`src/rtl/brush_stamp_engine.sv`:
```
// rtl/brush_stamp_engine.sv - square brush stamper driving the 80x60 cell frame buffer write port.
// Optional build macro ERASER_EN adds an erase input that paints white instead of colour.
module brush_stamp_engine #(
  parameter int GRID_W     = 80,
  parameter int GRID_H     = 60,
  parameter int CELL_SHIFT = 3,
  parameter int MAX_RADIUS = 3
) (
  input  logic        clk,
  input  logic        reset,
  input  logic        paint_req,
  input  logic [9:0]  cursor_x,
  input  logic [9:0]  cursor_y,
  input  logic [11:0] colour,
  input  logic [1:0]  brush_radius,
`ifdef ERASER_EN
  input  logic        erase,
`endif
  output logic        write_en,
  output logic [9:0]  write_x,
  output logic [9:0]  write_y,
  output logic [11:0] write_colour,
  output logic        busy,
  output logic        done
);

  typedef enum logic [1:0] {IDLE, STAMP, DONE} state_t;

  localparam logic signed [10:0] X_LIM = 11'(GRID_W);
  localparam logic signed [10:0] Y_LIM = 11'(GRID_H);
  localparam logic signed [10:0] X_MAX = 11'(GRID_W - 1);
  localparam logic signed [10:0] Y_MAX = 11'(GRID_H - 1);
  localparam logic [1:0]         R_MAX = 2'(MAX_RADIUS);

  state_t state;

  logic [10:0] cur_x, cur_y;
  logic [10:0] x0_q, x1_q, y1_q;

  logic signed [10:0] req_cx, req_cy, req_r;
  logic signed [10:0] x_lo, x_hi, y_lo, y_hi;
  logic signed [10:0] x0_c, x1_c, y0_c, y1_c;
  logic [1:0]         r_sat;
  logic [11:0]        req_colour;
  logic               out_of_grid;

  // Bounds are computed in signed arithmetic so a brush hanging off the top/left edge clips at 0.
  always_comb begin
    r_sat       = (brush_radius > R_MAX) ? R_MAX : brush_radius;
    req_cx      = signed'({1'b0, cursor_x >> CELL_SHIFT});
    req_cy      = signed'({1'b0, cursor_y >> CELL_SHIFT});
    req_r       = signed'({9'd0, r_sat});
    x_lo        = req_cx - req_r;
    x_hi        = req_cx + req_r;
    y_lo        = req_cy - req_r;
    y_hi        = req_cy + req_r;
    x0_c        = (x_lo < 0) ? 11'sd0 : x_lo;
    x1_c        = (x_hi > X_MAX) ? X_MAX : x_hi;
    y0_c        = (y_lo < 0) ? 11'sd0 : y_lo;
    y1_c        = (y_hi > Y_MAX) ? Y_MAX : y_hi;
    out_of_grid = (req_cx >= X_LIM) || (req_cy >= Y_LIM);
`ifdef ERASER_EN
    req_colour  = erase ? 12'hFFF : colour;
`else
    req_colour  = colour;
`endif
  end

  // The first write is registered on the request edge itself, so it appears the very next cycle.
  always_ff @(posedge clk or posedge reset) begin
    if (reset) begin
      state        <= IDLE;
      write_en     <= 1'b0;
      write_x      <= 10'd0;
      write_y      <= 10'd0;
      write_colour <= 12'd0;
      busy         <= 1'b0;
      done         <= 1'b0;
      cur_x        <= 11'd0;
      cur_y        <= 11'd0;
      x0_q         <= 11'd0;
      x1_q         <= 11'd0;
      y1_q         <= 11'd0;
    end else begin
      case (state)
        IDLE: begin
          done     <= 1'b0;
          write_en <= 1'b0;
          if (paint_req) begin
            write_colour <= req_colour;
            x0_q         <= x0_c;
            x1_q         <= x1_c;
            y1_q         <= y1_c;
            if (out_of_grid) begin
              state <= DONE;
              done  <= 1'b1;
            end else begin
              state    <= STAMP;
              busy     <= 1'b1;
              write_en <= 1'b1;
              cur_x    <= x0_c;
              cur_y    <= y0_c;
              write_x  <= 10'(x0_c << CELL_SHIFT);
              write_y  <= 10'(y0_c << CELL_SHIFT);
            end
          end
        end
        STAMP: begin
          if (cur_x == x1_q) begin
            if (cur_y == y1_q) begin
              state    <= DONE;
              write_en <= 1'b0;
              busy     <= 1'b0;
              done     <= 1'b1;
            end else begin
              cur_x   <= x0_q;
              cur_y   <= cur_y + 11'd1;
              write_x <= 10'(x0_q << CELL_SHIFT);
              write_y <= 10'((cur_y + 11'd1) << CELL_SHIFT);
            end
          end else begin
            cur_x   <= cur_x + 11'd1;
            write_x <= 10'((cur_x + 11'd1) << CELL_SHIFT);
          end
        end
        DONE: begin
          done  <= 1'b0;
          state <= IDLE;
        end
        default: begin
          state    <= IDLE;
          write_en <= 1'b0;
          busy     <= 1'b0;
          done     <= 1'b0;
        end
      endcase
    end
  end

endmodule

```
`config.mk`:
```
export PLATFORM = asap7
export DESIGN_NAME = brush_stamp_engine
export DESIGN_NICKNAME = d
export VERILOG_FILES = /design/src/rtl/brush_stamp_engine.sv
export SDC_FILE = /design/constraint.sdc
export NUM_CORES = 1
export LEC_CHECK = 0
export ABC_AREA = 1
export BUFFER_PORTS_ARGS = -buffer_cell BUFx2_ASAP7_75t_R
export CORE_AREA = 1 1 9.7 14.2
export CORNER = WC
export DETAILED_ROUTE_END_ITERATION = 10
export DIE_AREA = 0 0 10.7 15.2
export PLACE_DENSITY = 0.94
export SYNTH_ARGS = -nofsm -noshare
export SYNTH_HDL_FRONTEND = slang
export SYNTH_SLANG_ARGS = --single-unit
```
`constraint.sdc`:
```
# times in ps, capacitances in fF
create_clock -name clk -period 740 [get_ports clk]
set_input_delay 148 -clock clk [delete_from_list [all_inputs] [get_ports clk]]
set_output_delay 148 -clock clk [all_outputs]
set_load 1 [all_outputs]
```
==> impl_metrics.tcl, run 1 <==
set metrics [dict create \
    synth_largest_area_cell "DFFASRHQNx1" \
    die_y_um 15.2 \
    syn2layout_area_growth_pct 13.5 \
    ys_warn_count 1 \
    placed_cell_area_um2 73.6 \
    slowest_delay_ps 125 \
    worstPathRequired_ps 804 \
    end_kind "register" \
    path_class "register to register" \
    clock_latency_ps 91 \
    max_freq_mhz 1690 \
    ant_nets 0 \
    rrSetupSlack_ps 148 \
    drt-m2-wl_um 345 \
    cts_num_sinks 59 \
    switching_share 0.394 \
    worstSetupStartpointType "register" \
    synth_top_cell_area_share 0.337 \
    final_nets 642 \
    synth.distinct_cells 36 \
    ys_seq_area_frac 0.337 \
    nFillCells 510 \
    power_frac_comb 0.530 \
    route.detailed.drc 0 \
    status "complete, no violations" \
    crit_buf_inv 1 \
    grt_max_degree 60 \
    clk_pin_slew_ps 32 \
    grt_pass1_wl_um 2000 \
    row_count 48 \
    crit_cells 7 \
    dieArea_um2 163 \
    place_congestion 0.536 \
    tns_ps 0 \
    hold_start "colour[10]" \
    cp_max_fo 24 \
    die_w_um 10.7 \
    cpMaxStageDelayCell "DFFASRHQNx1" \
    synth_area_per_cell_um2 0.133 \
    wl_m4_um 89 \
    p_leak_nw 705 \
    r2r-start "state[1]$_DFFE_PP0P_" \
    dp_slack_ps 109 \
    cp_cell_sequence "NAND2x1, NOR2x2, INVx2, NOR3x1, NOR3x1, NOR2x1, AOI21x1" \
    routedWlPerCell_um 1.72 \
    p_sw_uw 181 \
    worst_hold_slack_ps 83.1 \
    routed_wl_um 1210 \
    reg2reg_depth 7 \
    overflow 0 \
    seqPwrFrac 0.344 \
    cts_htree_levels 3 \
    core_area_um2 112 \
    hold_class "input pin to register" \
    place_hpwl_um 958 \
    dr_wl_m3_um 714 \
    relSlewSlack 0.116 \
    initial_core_util 0.593 \
    layout_worst_path_cycle_share 0.800 \
    postSynthCellCount 500 \
    power_uw 460 \
    multi_input_area_um2 37.7 \
    drive_gt1_frac 0.299 \
    clockBufferDepth 2 \
    hold_end "write_colour[10]$_DFFE_PP0P_" \
    cts_made_buffers 9 \
    layout_min_cycle_time_ps 592 \
    netlist_top_cells_area "DFFASRHQNx1 (34%), NOR2x1 (8.4%), XOR2x2 (6.5%)" \
    pwr-share-clk 0.126 \
    synth_area_um2 66.4 \
    rsz0062_at_grt "no" \
    hold_violations 0 \
    grt_util_all_layers 0.0968 \
    drv_cap 0 \
    rr_endpoint "cur_x[6]$_DFFE_PP0P_" \
    finish.utilization 0.673 \
    postCtsSetupBuffers 0 \
    final-setup-viol-count 0 \
    grt_pass1_vias 4360 \
    seqCellArea_um2 22.4 \
    critPathTopFamily "simple AND/OR/NAND/NOR gates" \
    ys.flop_type "DFFASRHQNx1" \
    async_reset_ff_frac 1.00 \
    ys_seq_elements 59 \
    final_area_um2 75.4 \
    root_buffer "BUFx4" \
    portBuffers 59 \
    yosysMostFrequentCell "INVx1" \
    drt_first_pass_iters 4 \
    arrival_ps 656 \
    viasPerCell 6.21 \
    irDropWorstVdd_mv 1.55 \
    slew_violations 0 \
    cts_hold_buf 0 \
    place_inst 686 \
    ios 72 \
    min_path_cells 2 \
    power.internal_uw 278 \
    fin_cells 702 \
    cellPowerDensity_mw_per_mm2 6100 \
    synth_commonest_cells "INVx1 (66), NOR2x1 (64), DFFASRHQNx1 (59)" \
    crit_top_cell "NOR3x1" \
    cts_resized 0 \
    fin_skew_ps 6.34 \
    insertedDiodeCount 0 \
    cts_tree "done" \
    vias 4356 \
    drtIter0Drc 69 \
    worst_pin_slew_ps 283 \
    setup_slack_ps 148 \
]
routing by layer:
| metal | global-route usage | share of wire | up-vias |
|---|---|---|---|
| M3 | 0.229 | 0.59 | 250 |
| M2 | 0.175 | 0.29 | 2379 |
| M5 | 0.0358 | 0.047 | 0 |
| M4 | 0.0253 | 0.074 | 53 |
| M1 | - | - | 1674 |
| M6 | 0 | 0 | 0 |
| M7 | 0 | 0 | - |
final cells by class:
type	count	area share
Sequential cell	59	0.297
Inverter	74	0.0451
Multi-Input combinational cell	330	0.499
Clock inverter	3	0.00309
Clock buffer	13	0.0205
Timing Repair Buffer	62	0.0605
Tie cell	65	0.0377
Tap cell	96	0.0371
worst register-to-register path, stage delays in order (launching register included):
cell and delay (ps):
DFFASRHQNx1 125, NAND2x1 55, NOR2x2 42, INVx2 87, NOR3x1 73, NOR3x1 111
NOR2x1 49, AOI21x1 24
cell families after synthesis:
group | after synthesis | share of synthesized area
AND/OR/NAND/NOR | 173 | 0.269
AO/OA/AOI/OAI | 111 | 0.183
buffers and inverters | 109 | 0.0950
flip-flops | 59 | 0.337
XOR/XNOR | 42 | 0.103
adder cells (fa/ha/maj) | 4 | 0.0123
other | 2 | 0.00132
power by group through the flow:
stage	registers, mW	logic, mW	clock network (mW)
after floorplan	0.153	0.218	0
after global placement	0.158	0.238	0
after detailed placement	0.160	0.243	0
after CTS	0.158	0.244	0.0583
after global routing	0.161	0.256	0.0611
final	0.158	0.244	0.0582
layout by cell type (no fill, tap or decap), types with 7 or more instances in the layout:
cell type	instances
AND2x2	17
AO21x1	34
AOI21x1	19
AOI22x1	7
BUFx2	62
BUFx4	9
DFFASRHQNx1	59
INVx1	65
INVx2	7
NAND2x1	40
NAND2x2	8
NAND3x1	11
NOR2x1	64
NOR2x2	10
OA21x2	11
OAI21x1	31
TIEHIx1	59
XNOR2x2	10
XOR2x2	27
worst max path at each step:
stage | endpoint | slack, ps | start
floorplan | cur_x[0]$_DFFE_PP0P_ | 187 | brush_radius[1]
global placement | cur_x[1]$_DFFE_PP0P_ | 118 | brush_radius[1]
detailed placement | cur_x[1]$_DFFE_PP0P_ | 109 | brush_radius[1]
CTS | cur_x[6]$_DFFE_PP0P_ | 147 | state[1]$_DFFE_PP0P_
global route | cur_x[6]$_DFFE_PP0P_ | 126 | state[1]$_DFFE_PP0P_
finish | cur_x[6]$_DFFE_PP0P_ | 148 | state[1]$_DFFE_PP0P_
flip-flops by register name (all words and copies together), names as in the netlist:
register,flops
write_colour,12
cur_x,11
cur_y,11
x0_q,7
x1_q,7
y1_q,6
state,2
busy,1
done,1
write_en,1
Power figures use the tool's default switching activity.
==> inputs of run 2 (changes only) <==
- ABC_AREA: 1 -> 0
- CORE_AREA: 1 1 9.7 14.2 -> 1 1 9.3 13.5
- DIE_AREA: 0 0 10.7 15.2 -> 0 0 10.3 14.5
- PLACE_DENSITY: 0.94 -> 0.92
- clock period: 740 -> 588 ps (I/O delays scaled with it)
==> run 2 against run 1 <==
Compared with the run above: final cell count decreased by 12%; critical endpoint is now cur_y[4]$_DFFE_PP0P_; critical path type unchanged; worst hold slack got worse by 6.7 ps; synthesized cell count is 16% lower.
==> impl_metrics.tcl, run 2 <==
set metrics [dict create \
    status "complete, no violations" \
    cts_num_sinks 59 \
    layout_common_cells "BUFx2 (68), DFFASRHQNx1 (59), TIEHIx1 (59), INVx1 (56), OA21x2 (31)" \
    drtIter0Drc 65 \
    layout_min_cycle_time_ps 519 \
    dieArea_um2 149 \
    postSynthCellCount 422 \
    root_buffer "BUFx4" \
    syn2layout_area_growth_pct 14.7 \
    grt_pass1_vias 3823 \
    ys_seq_area_frac 0.390 \
    p_leak_nw 744 \
    dr_wl_m3_um 588 \
    place_hpwl_um 838 \
    postCtsSetupBuffers 0 \
    fin_cells 615 \
    synth_area_per_cell_um2 0.136 \
    drt-m2-wl_um 334 \
    worstPathRequired_ps 651 \
    worst_hold_slack_ps 76.4 \
    arrival_ps 581 \
    final_area_um2 65.8 \
    cts_hold_buf 0 \
    cts_resized 0 \
    worst_pin_slew_ps 249 \
    irDropWorstVdd_mv 0.884 \
    grt_pass1_wl_um 1770 \
    end_kind "register" \
    vias 4124 \
    regMostFlops "write_colour" \
    cts_tree "done" \
    synth_commonest_cells "DFFASRHQNx1 (59), INVx1 (57), BUFx2 (38)" \
    insertedDiodeCount 0 \
    relSlewSlack 0.221 \
    ys_warn_count 1 \
    drv_cap 0 \
    slowest_delay_ps 122 \
    row_count 46 \
    clk_pin_slew_ps 33 \
    path_class "register to register" \
    clockBufferDepth 2 \
    cp_max_fo 12 \
    cellPowerDensity_mw_per_mm2 2370 \
    placed_cell_area_um2 64.1 \
    die_y_um 14.5 \
    layout_commonest_cell "BUFx2" \
    initial_core_util 0.559 \
    hold_violations 0 \
    grt_max_degree 54 \
    rrSetupSlack_ps 69 \
    wl_m4_um 101 \
    final-setup-viol-count 0 \
    synth_top_cell_area_share 0.390 \
    ys_seq_elements 59 \
    synth_area_um2 57.3 \
    reg_top3 "write_colour: 12 flops, cur_x: 11 flops, cur_y: 11 flops" \
    netlist_top_cells_area "DFFASRHQNx1 (39%), XNOR2x2 (5.6%), OA21x2 (5.5%)" \
    yosysMostFrequentCell "DFFASRHQNx1" \
    finish.utilization 0.641 \
    ios 72 \
    largest_reg_flops 12 \
    final_nets 559 \
    fin_skew_ps 6.39 \
    viasPerCell 6.71 \
    setup_slack_ps 69.1 \
    dp_slack_ps 28.7 \
    cpMaxStageDelayCell "DFFASRHQNx1" \
    core_area_um2 103 \
    synth.distinct_cells 40 \
    portBuffers 59 \
    hold_class "input pin to asynchronous set/reset pin" \
    async_reset_ff_frac 1.00 \
    overflow 0 \
    place_inst 599 \
    route.detailed.drc 0 \
    routed_wl_um 1090 \
    cts_htree_levels 3 \
    drive_gt1_frac 0.350 \
    worstSetupStartpointType "register" \
    cp_cell_sequence "XNOR2x2, AND4x1, NAND3x1, AO32x1, AO221x1, OA21x2" \
    drt_first_pass_iters 3 \
    routedWlPerCell_um 1.76 \
    cts_made_buffers 9 \
    power_uw 156 \
    grt_util_all_layers 0.0910 \
    tns_ps 0 \
    ys.flop_type "DFFASRHQNx1" \
    rsz0062_at_grt "no" \
    nFillCells 484 \
    synth_largest_area_cell "DFFASRHQNx1" \
    slew_violations 0 \
    place_congestion 0.541 \
    max_freq_mhz 1930 \
    ant_nets 0 \
    clock_latency_ps 92 \
    layout_worst_path_cycle_share 0.882 \
    die_w_um 10.3 \
]
==> run 2: path summary, 6_finish.rpt <==
kind,depth (start not counted),to,from
hold / removal,2,write_colour[11]$_DFFE_PP0P_,reset
min in group clk,3,x1_q[5]$_DFFE_PP0P_,cursor_x[9]
setup reg to reg,6,cur_y[4]$_DFFE_PP0P_,cur_x[1]$_DFFE_PP0P_
hold reg to reg,1,write_en$_DFFE_PP0P_,write_en$_DFFE_PP0P_
setup / recovery,6,cur_y[4]$_DFFE_PP0P_,cur_x[1]$_DFFE_PP0P_
max in group asynchronous,3,write_en$_DFFE_PP0P_,reset
==> run 2: critical path, delay by kind of cell (launching register included) <==
kind | cells | cell delay [ps]
AO/OA/AOI/OAI | 3 | 216
flip-flops | 1 | 122
AND/OR/NAND/NOR | 2 | 80
XOR/XNOR | 1 | 70
==> run 2: logic make-up (layout without fill, tap and decap cells) <==
kind of cell    count (synthesis)  in the layout  share of synthesized area
compound gates                118            118                      0.234
simple gates                  109            109                      0.180
buf+inv                       105            143                      0.111
flops                          59             59                      0.390
xor+xnor                       25             25                     0.0699
fa+ha+maj                       4              4                     0.0142
other cells                     2             65                    0.00153
==> run 2: per-layer routing <==
metal  GRT usage  vias to the layer above  part of all wire
M3         0.194                      307              0.54
M6             0                        0                 0
M7             0                        -                 0
M5        0.0407                        0             0.055
M4        0.0248                       69             0.093
M1             -                     1533                 -
M2         0.184                     2215              0.31
==> run 2: power by group <==
part | internal (mW) | switching (mW)
registers | 0.0647 | 0.000223
logic | 0.00745 | 0.0116
clock network | 0.0348 | 0.0362
==> run 2: cell type report <==
type / count / area, um2 / area share
Tap cell: 92 / 2.68 / 0.0408
Tie cell: 65 / 2.84 / 0.0432
Inverter: 58 / 2.58 / 0.0392
Clock buffer: 11 / 1.30 / 0.0197
Timing Repair Buffer: 69 / 5.04 / 0.0767
Sequential cell: 59 / 22.4 / 0.340
Multi-Input combinational cell: 256 / 28.5 / 0.434
Clock inverter: 5 / 0.423 / 0.00643
==> inputs of run 3 (changes only) <==
- CORE_AREA: 1 1 9.3 13.5 -> 1 1 13 9.7
- DIE_AREA: 0 0 10.3 14.5 -> 0 0 14 10.7
==> run 3 against run 2 <==
Compared with the run above: final area decreased by 0.84%; core utilization increased by 1.2 points; largest cell class unchanged; count of clock-buffer cells in the layout increased by 5; non-clock buffer count increased by 2; first-iteration DRC count increased by 62%; via count increased by 0.73%; global-route usage increased by 0.25 points.
==> impl_metrics.tcl, run 3 (same netlist as run 2, synthesis figures left out) <==
set metrics [dict create \
    status "complete, no violations" \
    largest_reg_flops 12 \
    initial_core_util 0.574 \
    p_leak_nw 750 \
    nFillCells 481 \
    row_count 31 \
    clockBufferDepth 2 \
    postCtsSetupBuffers 0 \
    placed_cell_area_um2 63.3 \
    cts_hold_buf 0 \
    grt_util_all_layers 0.0934 \
    hold_violations 0 \
    route.detailed.drc 0 \
    p_sw_uw 43.9 \
    drt-m2-wl_um 386 \
    overflow 0 \
    fin_skew_ps 6.12 \
    layout_common_cells "BUFx2 (73), DFFASRHQNx1 (59), TIEHIx1 (59), INVx1 (56), OA21x2 (31)" \
    arrival_ps 578 \
    multi_input_area_um2 28.5 \
    seqPwrFrac 0.402 \
    core_area_um2 99.9 \
    die_w_um 14 \
    power_frac_comb 0.122 \
    dr_wl_m3_um 507 \
    seqCellArea_um2 22.4 \
    wl_m4_um 166 \
    pwr-share-clk 0.476 \
    root_buffer "BUFx4" \
    ant_nets 0 \
    die_y_um 10.7 \
    cts_made_buffers 9 \
    hold_class "input pin to asynchronous set/reset pin" \
    clk_pin_slew_ps 31 \
    worstPathRequired_ps 649 \
    slew_violations 0 \
    path_class "register to register" \
    layout_min_cycle_time_ps 518 \
    dieArea_um2 150 \
    end_kind "register" \
    clock_latency_ps 89 \
    worstSetupStartpointType "register" \
    viasPerCell 7.08 \
    insertedDiodeCount 0 \
    portBuffers 59 \
    drive_gt1_frac 0.352 \
    drt_first_pass_iters 3 \
    regMostFlops "write_colour" \
    drtIter0Drc 105 \
    cts_htree_levels 3 \
    cellPowerDensity_mw_per_mm2 2490 \
    syn2layout_area_growth_pct 13.8 \
    place_hpwl_um 841 \
    grt_pass1_vias 3852 \
    place_congestion 0.561 \
    relSlewSlack 0.246 \
    cts_resized 0 \
    final-setup-viol-count 0 \
    ios 72 \
    grt_max_degree 51 \
    cts_tree "done" \
    routedWlPerCell_um 1.89 \
    irDropWorstVdd_mv 0.983 \
    routed_wl_um 1110 \
    reg2reg_depth 6 \
    cts_num_sinks 59 \
    tns_ps 0 \
    vias 4154 \
    drv_cap 0 \
    final_area_um2 65.2 \
    switching_share 0.270 \
    layout_worst_path_cycle_share 0.880 \
    grt_pass1_wl_um 1780 \
    layout_commonest_cell "BUFx2" \
    power.internal_uw 118 \
    max_freq_mhz 1930 \
    final_nets 561 \
    cp_max_fo 12 \
    rsz0062_at_grt "no" \
    reg_top3 "write_colour: 12 flops, cur_x: 11 flops, cur_y: 11 flops" \
    worst_pin_slew_ps 241 \
]
-- run 3: cell count changes in the layout (fill, tap and decap cells not counted) --
cell and delta:
BUFx2 +5, INVx3 -2, INVx4 -2, BUFx10 +1, BUFx8 +1, INVx5 -1
-- run 3: per-stage QoR --
step | worst slack, ps | hold slack (ps) | util | instances | power [mW]
5_1_grt | 59.0 | 77.5 | 0.653 | 587 | 0.167
6_report | 70.5 | 79.5 | 0.653 | 587 | 0.162
4_1_cts | 76.0 | 80.0 | 0.653 | 587 | 0.162
2_1_floorplan | 66.9 | 79.8 | - | 485 | 0.0834
3_5_place_dp | 28.6 | 84.8 | 0.634 | 571 | 0.0865
3_3_place_gp | 33.9 | 83.3 | 0.634 | 571 | 0.0863
-- run 3: layout make-up --
cell class | instances | area share
multi-input combinational | 256 | 0.438
inverter | 58 | 0.0396
sequential | 59 | 0.343
tie | 65 | 0.0436
tap | 62 | 0.0277
clock buffer | 16 | 0.0291
timing repair buffer | 71 | 0.0796
-- run 3: worst paths after layout --
| path | from | endpoint | slack, ps |
|---|---|---|---|
| worst max-delay path | cur_x[1]$_DFFE_PP0P_ | cur_y[4]$_DFFE_PP0P_ | 70 |
| worst min-delay path | reset | write_colour[2]$_DFFE_PP0P_ | 79 |
| worst max register to register | cur_x[1]$_DFFE_PP0P_ | cur_y[4]$_DFFE_PP0P_ | 70 |
| worst min register to register | write_en$_DFFE_PP0P_ | write_en$_DFFE_PP0P_ | 84 |
| max in group asynchronous | reset | cur_x[10]$_DFFE_PP0P_ | 360 |
| min in group clk | colour[2] | write_colour[2]$_DFFE_PP0P_ | 81 |
-- run 3: layer usage --
layer  part of all wire  track usage  vias to the layer above
M5                0.042       0.0330                        0
M6                    0            0                        0
M1                    -            -                     1537
M3                 0.46        0.172                      343
M4                 0.15       0.0344                       47
M7                    0            0                        -
M2                 0.35        0.222                     2227
-- run 3: power by group through the flow --
stage               Clock [mW]  Sequential, mW  Combinational (mW)
global placement             0          0.0669              0.0194
global route            0.0804          0.0651              0.0211
detailed placement           0          0.0669              0.0196
CTS                     0.0773          0.0652              0.0196
floorplan                    0          0.0671              0.0163
finish                  0.0772          0.0652              0.0198
-- run 3: critical path: stages (launching register included) --
cell	delay (ps)
DFFASRHQNx1	122
XNOR2x2	71
AND4x1	42
NAND3x1	37
AO32x1	116
AO221x1	65
OA21x2	33
